[src/rtl/rf_alu_pkg.sv]
// Shared definitions for the rf_alu_exec execute unit: ALU op codes,
// PSR flag bit positions and the iterative shifter state encoding.
package rf_alu_pkg;

    localparam logic [3:0] ALU_ADD = 4'd0;
    localparam logic [3:0] ALU_SUB = 4'd1;
    localparam logic [3:0] ALU_AND = 4'd2;
    localparam logic [3:0] ALU_OR  = 4'd3;
    localparam logic [3:0] ALU_XOR = 4'd4;
    localparam logic [3:0] ALU_MOV = 4'd5;
    localparam logic [3:0] ALU_CMP = 4'd6;

    localparam int PSR_C = 0;
    localparam int PSR_L = 2;
    localparam int PSR_F = 5;
    localparam int PSR_Z = 6;
    localparam int PSR_N = 7;

    typedef enum logic {
        ST_IDLE  = 1'b0,
        ST_SHIFT = 1'b1
    } shift_state_e;

endpackage

[src/rtl/rf_shift_unit.sv]
// Shifter for rf_alu_exec. Default build: iterative 1-bit-per-cycle shifter
// with a down-counter and IDLE/SHIFT FSM. With BARREL_SHIFT_EN defined a
// single-cycle barrel shifter is used instead and o_busy is always 0.
// o_done marks the cycle whose closing edge must register o_res/o_carry.
module rf_shift_unit
    import rf_alu_pkg::*;
#(
    parameter int WIDTH  = 16,
    parameter int SHBITS = $clog2(WIDTH)
) (
`ifndef BARREL_SHIFT_EN
    input  logic              i_clk,
    input  logic              i_reset_n,
`endif
    input  logic              i_start,
    input  logic [WIDTH-1:0]  i_src,
    input  logic [SHBITS-1:0] i_amt,
    input  logic              i_dir,
    input  logic              i_arith,
    output logic              o_busy,
    output logic              o_done,
    output logic [WIDTH-1:0]  o_res,
    output logic              o_carry,
    output logic              o_carry_upd
);

`ifndef BARREL_SHIFT_EN

    // Returns {bit shifted out, shifted value}; arithmetic only affects right shifts.
    function automatic logic [WIDTH:0] shift1(input logic [WIDTH-1:0] v,
                                              input logic dir, input logic arith);
        if (!dir)
            shift1 = {v[WIDTH-1], v[WIDTH-2:0], 1'b0};
        else
            shift1 = {v[0], arith & v[WIDTH-1], v[WIDTH-1:1]};
    endfunction

    shift_state_e      r_state;
    shift_state_e      w_state_nxt;
    logic [SHBITS-1:0] r_cnt;
    logic [WIDTH-1:0]  r_val;
    logic              r_dir;
    logic              r_arith;
    logic [WIDTH-1:0]  w_step_val;
    logic              w_step_c;

    assign {w_step_c, w_step_val} = shift1(r_val, r_dir, r_arith);
    assign o_busy = (r_state == ST_SHIFT);

    // FSM state and remaining-bit counter; reset abandons any shift in flight.
    always_ff @(posedge i_clk or negedge i_reset_n) begin
        if (!i_reset_n) begin
            r_state <= ST_IDLE;
            r_cnt   <= '0;
        end else begin
            r_state <= w_state_nxt;
            if (r_state == ST_IDLE)
                r_cnt <= i_amt;
            else
                r_cnt <= r_cnt - SHBITS'(1);
        end
    end

    // Operand capture while idle, then one bit of shifting per SHIFT cycle.
    always_ff @(posedge i_clk) begin
        if (r_state == ST_IDLE) begin
            r_val   <= i_src;
            r_dir   <= i_dir;
            r_arith <= i_arith;
        end else begin
            r_val <= w_step_val;
        end
    end

    // Next state and completion outputs; k=0 completes immediately as pass-through.
    always_comb begin
        w_state_nxt = r_state;
        o_done      = 1'b0;
        o_res       = i_src;
        o_carry     = 1'b0;
        o_carry_upd = 1'b0;
        case (r_state)
            ST_IDLE: begin
                if (i_start) begin
                    if (i_amt == '0)
                        o_done = 1'b1;
                    else
                        w_state_nxt = ST_SHIFT;
                end
            end
            ST_SHIFT: begin
                o_res       = w_step_val;
                o_carry     = w_step_c;
                o_carry_upd = 1'b1;
                if (r_cnt == SHBITS'(1)) begin
                    o_done      = 1'b1;
                    w_state_nxt = ST_IDLE;
                end
            end
        endcase
    end

`else

    // One guard bit beyond each end of the operand catches the last bit out.
    logic [WIDTH:0]        w_left;
    logic [WIDTH:0]        w_srl;
    logic signed [WIDTH:0] w_sra;
    logic [WIDTH:0]        w_right;

    assign w_left  = {1'b0, i_src} << i_amt;
    assign w_srl   = {i_src, 1'b0} >> i_amt;
    assign w_sra   = $signed({i_src, 1'b0}) >>> i_amt;
    assign w_right = i_arith ? w_sra : w_srl;

    assign o_busy      = 1'b0;
    assign o_done      = i_start;
    assign o_carry_upd = (i_amt != '0);

    // Direction select between the left and right shifted values.
    always_comb begin
        o_res   = w_left[WIDTH-1:0];
        o_carry = w_left[WIDTH];
        if (i_dir) begin
            o_res   = w_right[WIDTH:1];
            o_carry = w_right[0];
        end
    end

`endif

endmodule

[src/rtl/rf_alu_exec.sv]
// rf_alu_exec: register-file read with writeback forwarding, ALU or shifter,
// registered result/PSR and one-stage register writeback.
// BARREL_SHIFT_EN selects the single-cycle shifter; otherwise shifts by k>=1
// take k cycles with in_ready low.
module rf_alu_exec
    import rf_alu_pkg::*;
#(
    parameter int WIDTH   = 16,
    parameter int REGBITS = 4,
    parameter int SHBITS  = $clog2(WIDTH)
) (
    input  logic               clk,
    input  logic               reset,
    input  logic               in_valid,
    output logic               in_ready,
    input  logic [3:0]         aluControl,
    input  logic               shiftOrALU,
    input  logic               shiftDir,
    input  logic               shiftType,
    input  logic               alusrcb,
    input  logic [REGBITS-1:0] regAddress1,
    input  logic [REGBITS-1:0] regAddress2,
    input  logic [REGBITS-1:0] regDest,
    input  logic [WIDTH-1:0]   immediate,
    output logic               result_valid,
    output logic [WIDTH-1:0]   result,
    output logic [7:0]         PSR
);

    logic [WIDTH-1:0]   r_mem [2**REGBITS];
    logic               r_result_valid;
    logic [WIDTH-1:0]   r_result;
    logic [7:0]         r_psr;
    logic               r_wb_we;
    logic [REGBITS-1:0] r_wb_dest;
    logic [WIDTH-1:0]   r_wb_data;
    logic [REGBITS-1:0] r_sh_dest;

    logic               w_accept;
    logic [WIDTH-1:0]   w_rd1, w_rd2, w_src1, w_src2;
    logic [WIDTH:0]     w_sum, w_diff;
    logic [WIDTH-1:0]   w_alu_res;
    logic [7:0]         w_alu_psr;
    logic               w_alu_we;
    logic               w_alu_done;
    logic               w_sh_busy, w_sh_done, w_sh_carry, w_sh_carry_upd;
    logic [WIDTH-1:0]   w_sh_res;
    logic [7:0]         w_sh_psr;
    logic [REGBITS-1:0] w_sh_dest;

    assign in_ready     = ~w_sh_busy;
    assign w_accept     = in_valid & in_ready;
    assign w_alu_done   = w_accept & shiftOrALU;
    assign result_valid = r_result_valid;
    assign result       = r_result;
    assign PSR          = r_psr;

    // A pending writeback wins over the array so dependent ops run back-to-back.
    assign w_rd1  = (r_wb_we && (r_wb_dest == regAddress1)) ? r_wb_data : r_mem[regAddress1];
    assign w_rd2  = (r_wb_we && (r_wb_dest == regAddress2)) ? r_wb_data : r_mem[regAddress2];
    assign w_src1 = w_rd1;
    assign w_src2 = alusrcb ? immediate : w_rd2;

    assign w_sum  = {1'b0, w_src1} + {1'b0, w_src2};
    assign w_diff = {1'b0, w_src1} - {1'b0, w_src2};

    // ALU result, next PSR and writeback enable; CMP shows the difference without writing it.
    always_comb begin
        w_alu_res = '0;
        w_alu_psr = r_psr;
        w_alu_we  = 1'b0;
        case (aluControl)
            ALU_ADD: begin
                w_alu_res        = w_sum[WIDTH-1:0];
                w_alu_we         = 1'b1;
                w_alu_psr[PSR_C] = w_sum[WIDTH];
                w_alu_psr[PSR_F] = (w_src1[WIDTH-1] == w_src2[WIDTH-1]) &&
                                   (w_alu_res[WIDTH-1] != w_src1[WIDTH-1]);
            end
            ALU_SUB: begin
                w_alu_res        = w_diff[WIDTH-1:0];
                w_alu_we         = 1'b1;
                w_alu_psr[PSR_C] = w_diff[WIDTH];
                w_alu_psr[PSR_F] = (w_src1[WIDTH-1] != w_src2[WIDTH-1]) &&
                                   (w_alu_res[WIDTH-1] != w_src1[WIDTH-1]);
            end
            ALU_AND: begin w_alu_res = w_src1 & w_src2; w_alu_we = 1'b1; end
            ALU_OR:  begin w_alu_res = w_src1 | w_src2; w_alu_we = 1'b1; end
            ALU_XOR: begin w_alu_res = w_src1 ^ w_src2; w_alu_we = 1'b1; end
            ALU_MOV: begin w_alu_res = w_src2;          w_alu_we = 1'b1; end
            ALU_CMP: begin
                w_alu_res        = w_diff[WIDTH-1:0];
                w_alu_psr[PSR_Z] = (w_src1 == w_src2);
                w_alu_psr[PSR_L] = w_diff[WIDTH];
                w_alu_psr[PSR_N] = $signed(w_src1) < $signed(w_src2);
            end
            default: ;
        endcase
        if (aluControl <= ALU_MOV) begin
            w_alu_psr[PSR_Z] = (w_alu_res == '0);
            w_alu_psr[PSR_N] = w_alu_res[WIDTH-1];
        end
    end

    rf_shift_unit #(
        .WIDTH  (WIDTH),
        .SHBITS (SHBITS)
    ) u_shift (
`ifndef BARREL_SHIFT_EN
        .i_clk       (clk),
        .i_reset_n   (reset),
`endif
        .i_start     (w_accept & ~shiftOrALU),
        .i_src       (w_src1),
        .i_amt       (w_src2[SHBITS-1:0]),
        .i_dir       (shiftDir),
        .i_arith     (shiftType),
        .o_busy      (w_sh_busy),
        .o_done      (w_sh_done),
        .o_res       (w_sh_res),
        .o_carry     (w_sh_carry),
        .o_carry_upd (w_sh_carry_upd)
    );

    // Shift flags: C only when a bit actually left the word, Z/N from the result.
    always_comb begin
        w_sh_psr        = r_psr;
        w_sh_psr[PSR_C] = w_sh_carry_upd ? w_sh_carry : r_psr[PSR_C];
        w_sh_psr[PSR_Z] = (w_sh_res == '0);
        w_sh_psr[PSR_N] = w_sh_res[WIDTH-1];
    end

    assign w_sh_dest = w_sh_busy ? r_sh_dest : regDest;

    // Destination of a multi-cycle shift, held until it completes.
    always_ff @(posedge clk) begin
        if (w_accept)
            r_sh_dest <= regDest;
    end

    // Result, flags, valid pulse and writeback enable.
    always_ff @(posedge clk or negedge reset) begin
        if (!reset) begin
            r_result_valid <= 1'b0;
            r_result       <= '0;
            r_psr          <= '0;
            r_wb_we        <= 1'b0;
        end else begin
            r_result_valid <= w_alu_done | w_sh_done;
            r_wb_we        <= 1'b0;
            if (w_alu_done) begin
                r_result <= w_alu_res;
                r_psr    <= w_alu_psr;
                r_wb_we  <= w_alu_we;
            end else if (w_sh_done) begin
                r_result <= w_sh_res;
                r_psr    <= w_sh_psr;
                r_wb_we  <= 1'b1;
            end
        end
    end

    // Writeback stage address/data.
    always_ff @(posedge clk) begin
        if (w_alu_done) begin
            r_wb_dest <= regDest;
            r_wb_data <= w_alu_res;
        end else if (w_sh_done) begin
            r_wb_dest <= w_sh_dest;
            r_wb_data <= w_sh_res;
        end
    end

    // Register array write, one edge after the result is registered.
    always_ff @(posedge clk) begin
        if (r_wb_we)
            r_mem[r_wb_dest] <= r_wb_data;
    end

endmodule

[config.mk]
export PLATFORM = ihp-sg13g2
export DESIGN_NAME = rf_alu_exec
export DESIGN_NICKNAME = d
export VERILOG_FILES = /design/src/rtl/rf_alu_pkg.sv /design/src/rtl/rf_shift_unit.sv /design/src/rtl/rf_alu_exec.sv
export SDC_FILE = /design/constraint.sdc
export NUM_CORES = 1
export LEC_CHECK = 0
export BUFFER_PORTS_ARGS = -buffer_cell sg13g2_buf_2
export CAP_MARGIN = 20
export CORE_UTILIZATION = 35
export CTS_BUF_LIST = sg13g2_buf_16
export DETAILED_ROUTE_END_ITERATION = 10
export PLACE_DENSITY = 0.54
export SLEW_MARGIN = 15
export SYNTH_ARGS = -nofsm -noshare
export SYNTH_HDL_FRONTEND = slang
export SYNTH_HIERARCHICAL = 1
export SYNTH_SLANG_ARGS = --single-unit
[constraint.sdc]
create_clock -name clk -period 4.15 [get_ports clk]
set_clock_uncertainty 0.1 [all_clocks]
set_input_delay 0.415 -clock clk [delete_from_list [all_inputs] [get_ports clk]]
set_output_delay 0.415 -clock clk [all_outputs]
set_load 0.02 [all_outputs]
==> reports/qor.txt, run 1 <==
Avg Cell Area, Syn -> 20.5 um^2
R2r setup slk -> 630 ps
Clock sink count -> 326
Gr usage total -> 8.25%
Worst R2R Start -> r_wb_dest[1]
Setup bufs post-CTS -> 0
Nets -> 2246
Core ar. -> 0.105 mm^2
DR vias -> 14732
Final HPWL DP -> 64600 um
GR Overflow Total -> 0
RSZ-0062 raised after global routing -> no
CTS Hold Bufs -> 0
Kind of start point of the critical path -> input pin
Final hold viol count -> 0
YS warnings -> 4
Largest net degree at the start of global routing -> 9
Mapped Area -> 0.0371 mm^2
Outcome -> completed
N_taps -> 0
Tcrit/Tclk final -> 90.0%
Post-cts resize count -> 0
Max-slew violations -> 0
Inserted Diodes -> 0
Final Wtd Congestion -> 0.497
Slew at the pin closest to its max-slew limit -> 989 ps
R2R cell count -> 18
Yosys cell types -> 43
Clk Latency, worst-skew pair -> 290 ps
Critical Path RT -> 4220 ps
Max-cap violations -> 0
Metal2 WL -> 41500 um
CP Data Arrival Time -> 3800 ps
Final Util -> 40.0%
Global-route wire length before repair -> 123000 um
Commonest cells post-synth -> dfrbpq_1, mux2_1, mux4_1
Yosys top cell area share -> 43.0%
Number of cells on the worst hold path -> 2
Initial Util -> 35.5%
Antenna violations before repair -> 0
Final setup margin -> 414 ps
H-tree level count -> 3
1st-pass router iterations -> 5
Vias in the first global route -> 15667
Die area -> 0.130 mm^2
Worst vdd ir -> 0.00565 V
Routed Metal4 length -> 1780 um
Post-Layout Cell Count -> 2213
Initial DRC count -> 982
Hold_sp -> result[14]
Hold EP -> result[14]
Seq/Total Area, Yosys -> 43.0%
# setup viols final -> 0
Via-per-instance ratio -> 6.66
Top sig layer -> Metal5
Max-fanout violation count -> 0
Mapped Cells -> 1811
Power per cell area -> 320 mW/mm^2
CTS Buf Count -> 50
Metal3 WL -> 40000 um
Worst setup EP type -> flip-flop
I/O pin cnt -> 65
Num rows -> 85
Die span in y -> 361 um
Predominant post-synthesis flop cell -> dfrbpq_1
CTS tree -> built
Largest area contributor in the netlist -> dfrbpq_1
Clock-pin slew on the worst setup and hold paths -> 30 ps
Hold Path Class -> reg2reg
Register bit total from synthesis -> 326
Synth area leaders -> dfrbpq_1, mux4_1, mux2_1
Layout cell share with drive strength beyond 1 -> 7.37%
Maximum clock rate -> 268 MHz
DRC Markers -> 0
Static Leak -> 4150 nW
Buffers on Ports -> 61
Detail Route Antenna Nets -> 0
Clock root buffer master -> buf_16
Placed cells -> 2155
Syn-to-layout area delta -> 12.6%
Most frequent cell after synthesis -> dfrbpq_1
Slew headroom -> 60.5%
Final Power -> 13.4 mW
Worst Path Max Fanout -> 7
Routed length per instance -> 37.7 um
Reg2Reg Capture Point -> PSR[6]
Clock Path Buffers -> 3
Final WL -> 83300 um
Place WS -> 167 ps
Fin Setup TNS -> 0 ps
Die X -> 361 um
Fin crit period -> 3740 ps
CP Class -> in2reg
## through the flow
stage	hold WS [ps]	area, um^2
after floorplan	198	39300
after global placement	196	39200
after detailed placement	191	39200
after CTS	175	41800
after global routing	171	41800
final	195	41800
## state kept, by name (all words and copies together), names as in the netlist
| register | cells |
|---|---|
| r_wb_dest | 4 |
| r_wb_data | 16 |
| u_shift/r_arith | 1 |
| result | 16 |
| u_shift/r_cnt | 4 |
| result_valid | 1 |
| r_mem | 256 |
| u_shift/r_dir | 1 |
| u_shift/r_val | 16 |
| r_wb_we | 1 |
| u_shift/o_busy | 1 |
| PSR | 5 |
| r_sh_dest | 4 |
## critical path, cell delays in order
cell and delay, ps:
buf_2 170, buf_2 200, buf_2 210, buf_2 190, buf_2 180, buf_1 240, mux4_1 290, mux4_1 210
mux2_1 180, nand2_1 70, and3_1 150, inv_1 50, o21ai_1 270, a221oi_1 110, nor4_1 270, xor2_1 180
o21ai_1 100, nor4_1 180, a21o_1 140
## routing by layer
| metal | vias to the layer above | GRT usage, % |
|---|---|---|
| Metal2 | 6936 | 19.1 |
| Metal5 | - | 0 |
| Metal1 | 7499 | - |
| Metal3 | 287 | 14.3 |
| Metal4 | 10 | 0.0129 |
## kinds of logic after synthesis
kind of cell	synth area share, %
and+or+nand+nor	9.41
muxes	30.5
AOI/OAI and AO/OA	8.56
xor gates and xnor gates	1.49
buffers and inverters	6.98
DFF	43.0
other	0.0586
## power by group
part | switching [mW] | internal (mW)
clock | 1.01 | 2.00
sequential | 0.699 | 5.97
combinational | 1.85 | 1.85
total | 3.56 | 9.82
## area by class of cell
| cell class | instances | area [um^2] |
|---|---|---|
| fill | 6297 | 62700 |
| timing repair buffer | 272 | 2220 |
| inverter | 50 | 296 |
| sequential | 326 | 16000 |
| multi-input combinational | 1206 | 18600 |
| tie | 301 | 2180 |
| clock inverter | 1 | 7.26 |
| clock buffer | 57 | 2590 |
## worst max path at each step
| stage | start | end | slack, ps | depth (start not counted) |
|---|---|---|---|---|
| floorplan | regAddress1[2] | PSR[6] | 800 | 20 |
| global placement | regAddress2[2] | PSR[7] | 180 | 22 |
| detailed placement | regAddress1[2] | PSR[6] | 170 | 19 |
| CTS | regAddress1[2] | PSR[6] | 500 | 19 |
| global route | regAddress1[2] | PSR[6] | 120 | 19 |
| finish | regAddress1[2] | PSR[6] | 410 | 19 |
## layout by cell type, fill, tap and decap left out, drive strengths merged, types with 3 or more instances in the layout
master | synthesis | routed
nand3 | 31 | 31
a221oi | 35 | 35
and3 | 7 | 7
nor2 | 111 | 111
xor2 | 8 | 8
or2 | 10 | 10
or3 | 5 | 5
o21ai | 109 | 109
nor4 | 13 | 13
dfrbpq | 326 | 326
xnor2 | 30 | 30
and4 | 6 | 6
nand3b | 3 | 3
nor2b | 19 | 19
and2 | 56 | 56
nand2 | 70 | 70
a22oi | 34 | 34
a21oi | 105 | 105
nor3 | 23 | 23
mux4 | 152 | 152
tiehi | 2 | 298
buf | 226 | 329
tielo | 1 | 3
mux2 | 305 | 305
a21o | 27 | 27
nand2b | 37 | 37
inv | 50 | 51
nand4 | 8 | 8
Note: power is estimated with default switching activity, not from simulation.
==> run 2: changes to the inputs <==
Settings changed: CORE_UTILIZATION 35 to 63, GPL_TIMING_DRIVEN from default to 0, PLACE_DENSITY 0.54 to 0.86.
==> reports/qor.txt, run 2 (same netlist as run 1, synthesis figures left out) <==
Outcome -> completed
DR vias -> 17732
Die X -> 278 um
Clock Path Buffers -> 3
Layout cell share with drive strength beyond 1 -> 10.1%
Initial Util -> 64.3%
R2R cell count -> 24
Final Wtd Congestion -> 0.492
Number of stages on the worst setup path -> 24
H-tree level count -> 3
Clock root buffer master -> buf_16
Critical path's slowest cell -> buf_1
Worst Path Max Fanout -> 8
Worst setup EP type -> flip-flop
Maximum clock rate -> 246 MHz
Max reg flops -> 256
Global-route wire length before repair -> 137000 um
Clock sink count -> 326
Worst vdd ir -> 0.00641 V
Final WL -> 95000 um
1st-pass router iterations -> 5
Core ar. -> 0.0577 mm^2
Tcrit/Tclk final -> 98.0%
Critical Path RT -> 4210 ps
Detail Route Antenna Nets -> 0
Die area -> 0.0772 mm^2
Number of cells on the worst hold path -> 2
Fin crit period -> 4070 ps
Final HPWL DP -> 69000 um
Power per cell area -> 321 mW/mm^2
Reg area -> 0.0160 mm^2
Max-cap violations -> 0
Largest net degree at the start of global routing -> 9
CP Class -> in2reg
Vias in the first global route -> 16642
CTS tree -> built
Commonest non-fill, non-tap cell in the layout -> dfrbpq_1
Crit path max-delay family -> buffers and inverters
Area of the multi-input gates -> 0.0186 mm^2
Final hold viol count -> 0
Buffers on Ports -> 49
DRC Markers -> 0
Final Util -> 75.5%
CP peak stage delay -> 250 ps
Critical-path cell list -> buf_4 > buf_4 > buf_1 > buf_2 > buf_2 > buf_2 > buf_2 > mux4_1 > mux4_1 > mux2_1 > buf_2 > buf_2 > a21oi_2 > and4_1 > nand3_1 > and4_1 > o21ai_1 > buf_2 > a221oi_1 > nor4_2 > xor2_1 > o21ai_1 > nor4_2 > a21o_1
Antenna violations before repair -> 1
Via-per-instance ratio -> 7.51
Gr usage total -> 15.7%
Initial DRC count -> 1897
Num rows -> 63
Kind of start point of the critical path -> input pin
Max-fanout violation count -> 0
Slew at the pin closest to its max-slew limit -> 552 ps
Slew headroom -> 78.0%
Clk Latency, worst-skew pair -> 270 ps
Static Leak -> 1240 nW
CP Data Arrival Time -> 4120 ps
Most frequent cells in the layout -> dfrbpq_1, mux2_1, tiehi
Min Hold Slack -> 185 ps
N_taps -> 0
Nets -> 2394
CP dominant cell by count -> buf_2
# setup viols final -> 0
I/O pin cnt -> 65
Die span in y -> 278 um
Buffers & Inverters on Critical Path -> 10
CTS Buf Count -> 50
Fillers -> 2126
R2r setup slk -> 230 ps
Inserted Diodes -> 0
Top reg by flops -> r_mem
GR Overflow Total -> 0
Syn-to-layout area delta -> 17.4%
Hold Path Class -> reg2reg
Clock-pin slew on the worst setup and hold paths -> 20 ps
Routed length per instance -> 40.3 um
Max-slew violations -> 0
-- run 2: cell types whose count changed in the layout (fill, tap and decap cells not counted), sizes merged --
cell | previous run | this run
buf | 329 | 477
-- run 2: per-layer routing --
layer	wire length, um	global-route usage, %
Metal4	11600	2.80
Metal3	37000	21.5
Metal2	46100	40.9
Metal5	384	0
-- run 2: power breakdown --
group | switching, mW | internal (mW)
Clock | 1.01 | 2.00
Combinational | 2.29 | 2.10
Sequential | 0.615 | 5.97
Total | 3.91 | 10.1
-- run 2: worst reg2reg max path, stage delays in order (launching register included) --
cell	delay [ps]
dfrbpq_1	210
buf_16	90
buf_1	190
xnor2_1	180
nand3_1	190
nor2_2	150
buf_8	110
buf_2	150
buf_2	130
buf_2	140
mux2_1	230
mux2_1	150
buf_1	160
xnor2_1	120
buf_1	130
buf_1	170
nand2_1	120
o21ai_1	120
a21oi_1	90
nand3_1	50
nand3_1	110
nor4_1	220
nand4_1	220
nor4_2	140
a21o_1	130
-- run 2: per-stage QoR --
stage / total power, mW / TNS, ps / area (um^2) / instances / setup slack [ps]
floorplan: 9.43 / 0 / 39300 / 2109 / 798
global placement: 10.3 / 0 / 39700 / 2158 / 253
detailed placement: 10.7 / -36380 / 40800 / 2297 / -2040
CTS: 13.8 / 0 / 43500 / 2355 / 2.34
global route: 14.4 / -16.5 / 43600 / 2361 / -16.5
finish: 14.0 / 0 / 43600 / 2361 / 84.2
-- run 2: timing repair --
action                     CTS  global route
setup buffers                0             6
hold buffers                 0             0
pin swaps                    1             6
gates resized for setup     33            18
setup endpoints to repair   30            14
-- run 2: area by class of cell --
cell class	instances	area share [%]
Multi-Input combinational cell	1206	42.6
Sequential cell	326	36.6
Clock buffer	57	5.93
Buffer	226	5.29
Tie cell	301	5.01
Timing Repair Buffer	194	3.84
Inverter	50	0.678
Clock inverter	1	0.0166
-- run 2: path summary, 6_finish.rpt --
| path | endpoint | from |
|---|---|---|
| setup / recovery | PSR[6] | regAddress1[0] |
| max in group asynchronous | result[11] | reset |
| min in group asynchronous | result[6] | reset |
| hold / removal | PSR[5] | PSR[5] |
| setup reg to reg | PSR[6] | r_wb_dest[1] |
| hold reg to reg | PSR[5] | PSR[5] |
==> run 3: changes to the inputs <==
Settings changed: CTS_CLUSTER_SIZE from default to 4, SYNTH_HIERARCHICAL 1 to default.
==> reports/qor.txt, run 3 <==
Outcome -> finished, violations left
Failing checks -> fanout limit, setup timing
Worst setup EP type -> flip-flop
Yosys top cell area share -> 42.5%
Antenna violations before repair -> 0
I/O pin cnt -> 65
1st-pass router iterations -> 5
Critical path's slowest cell -> mux4_1
Final setup margin -> -25.3 ps
P_sw -> 4.15 mW
Final hold viol count -> 0
YS warnings -> 1
Core ar. -> 0.0590 mm^2
Min Hold Slack -> 191 ps
N_taps -> 0
GR Overflow Total -> 0
Final Wtd Congestion -> 0.513
Routed length per instance -> 48.2 um
Max reg flops -> 256
Layout cell share with drive strength beyond 1 -> 12.6%
Critical Path RT -> 4260 ps
Most frequent cell after synthesis -> dfrbpq_1
Maximum clock rate -> 240 MHz
Mapped Area -> 0.0376 mm^2
Num rows -> 64
Clock share of power -> 35.0%
Initial DRC count -> 2584
CP Data Arrival Time -> 4280 ps
Detail Route Antenna Nets -> 0
Fin Setup TNS -> -33.0 ps
Critical-path cell list -> buf_2 > buf_16 > buf_4 > buf_16 > buf_2 > mux4_1 > a22oi_1 > a221oi_1 > nor3_1 > buf_4 > or3_2 > nand4_1 > buf_2 > nor4_2 > or4_1 > a22oi_1 > or2_1 > a221oi_1 > buf_4 > or2_2 > mux2_2 > a221oi_1 > a21o_1
Fillers -> 1863
DRC Markers -> 0
# setup viols final -> 2
Via-per-instance ratio -> 8.09
Gate power share -> 25.0%
Post-Layout Cell Count -> 2425
Die span in y -> 279 um
H-tree level count -> 4
Final HPWL DP -> 72200 um
Hold Path Class -> in2reg
Die area -> 0.0779 mm^2
Kind of start point of the critical path -> input pin
Most frequent cells in the layout -> dfrbpq_1, mux2_1, tiehi
Fin crit period -> 4180 ps
Mapped Cells -> 1807
Worst vdd ir -> 0.00558 V
Clock Path Buffers -> 3
Worst Path Max Fanout -> 8
CTS Buf Count -> 99
Synth area leaders -> dfrbpq_1, mux4_1, mux2_1
Largest area contributor in the netlist -> dfrbpq_1
Final WL -> 117000 um
Gr usage total -> 17.9%
Placed cells -> 2299
CTS Hold Bufs -> 0
Die X -> 279 um
Internal power -> 11.3 mW
Yosys cell types -> 42
Vias in the first global route -> 18162
Clock sink count -> 326
Static Leak -> 1240 nW
Register bit total from synthesis -> 326
Flop pwr share -> 40.0%
Clock-pin slew on the worst setup and hold paths -> 20 ps
Final Power -> 15.5 mW
Commonest cells post-synth -> dfrbpq_1, mux2_1, mux4_1
Max-fanout violation count -> 1
Clk Latency, worst-skew pair -> 330 ps
Largest net degree at the start of global routing -> 17
Net Sw Frac -> 26.8%
Power per cell area -> 333 mW/mm^2
Commonest non-fill, non-tap cell in the layout -> dfrbpq_1
Buffers on Ports -> 49
CP peak stage delay -> 330 ps
DR vias -> 19627
Slew headroom -> 77.5%
Max-slew violations -> 0
CP Class -> in2reg
Nets -> 2451
Syn-to-layout area delta -> 23.9%
CTS tree -> built
Clock root buffer master -> buf_16
Initial Util -> 63.7%
Seq/Total Area, Yosys -> 42.5%
Predominant post-synthesis flop cell -> dfrbpq_1
Final Util -> 78.9%
Top reg by flops -> r_mem
Global-route wire length before repair -> 155000 um
Avg Cell Area, Syn -> 20.8 um^2
Inserted Diodes -> 0
Slew at the pin closest to its max-slew limit -> 564 ps
Max-cap violations -> 0
Tcrit/Tclk final -> 101%
-- run 3: cell types whose count changed in the layout (fill, tap and decap cells not counted), sizes merged, moves of 11 or more --
cell and delta:
a21o +24, a21oi -36, and2 -21, buf +71, nand2 +12, nor2 -22, or3 +11
-- run 3: what timing repair did --
action	4_1_cts	5_1_grt
pin swaps	2	3
endpoints found under the setup margin	33	15
resized for setup	14	18
setup buffers	6	6
-- run 3: worst max-delay path: cells and delay by family --
| kind | cells | cell delay [ps] |
|---|---|---|
| and+or+nand+nor | 7 | 1190 |
| buffers and inverters | 8 | 1180 |
| AOI/OAI and AO/OA | 6 | 960 |
| muxes | 2 | 530 |
-- run 3: layout make-up --
| type | instances | area (um^2) | area share [%] |
|---|---|---|---|
| multi-input combinational | 1208 | 18700 | 40.2 |
| inverter | 41 | 225 | 0.484 |
| buffer | 230 | 2620 | 5.63 |
| clock inverter | 1 | 7.26 | 0.0156 |
| sequential | 326 | 16000 | 34.3 |
| clock buffer | 113 | 5130 | 11.0 |
| tie | 301 | 2180 | 4.69 |
| timing repair buffer | 205 | 1670 | 3.60 |
-- run 3: kinds of logic (layout without fill, tap and decap cells) --
group	after synthesis	count (layout)	synth area share [%]
flip-flops	326	326	42.5
buffers and inverters	271	590	7.57
AND/OR/NAND/NOR	405	405	9.84
AO/OA/AOI/OAI	311	311	8.77
multiplexers	452	452	29.7
XOR/XNOR	40	40	1.55
other	2	301	0.0387
-- run 3: metal layers --
metal	global-route usage [%]	vias to the layer above	routed length [um]
Metal1	-	7985	-
Metal5	0	-	832
Metal2	43.9	9358	51200
Metal3	25.3	2153	44700
Metal4	4.90	131	20100
-- run 3: power groups by stage --
stage / logic, mW / registers (mW) / clock network, mW
after global routing: 4.05 / 6.24 / 5.50
after floorplan: 2.53 / 5.97 / 0
after CTS: 3.65 / 6.12 / 5.32
after global placement: 3.24 / 6.03 / 0
final: 3.87 / 6.20 / 5.41
after detailed placement: 3.50 / 6.09 / 0
-- run 3: path summary, 6_finish.rpt --
| kind | end | cells past startpoint | slack, ps | start |
|---|---|---|---|---|
| max | PSR[7] | 23 | -30 | regAddress2[2] |
| min | u_shift.r_arith | 2 | 190 | shiftType |
| max reg2reg | PSR[7] | 24 | 170 | r_wb_dest[2] |
| min reg2reg | result[13] | 2 | 200 | result[13] |
| max in group asynchronous | result[9] | 3 | 3240 | reset |
| min in group asynchronous | u_shift.r_cnt[3] | 2 | 380 | reset |
-- run 3: through the flow --
step                setup slack (ps)  instance area, um^2
floorplan                       1070                39700
global placement                 289                40200
detailed placement             -1270                41200
CTS                             4.98                46400
global route                   -48.8                46500
finish                         -25.3                46500
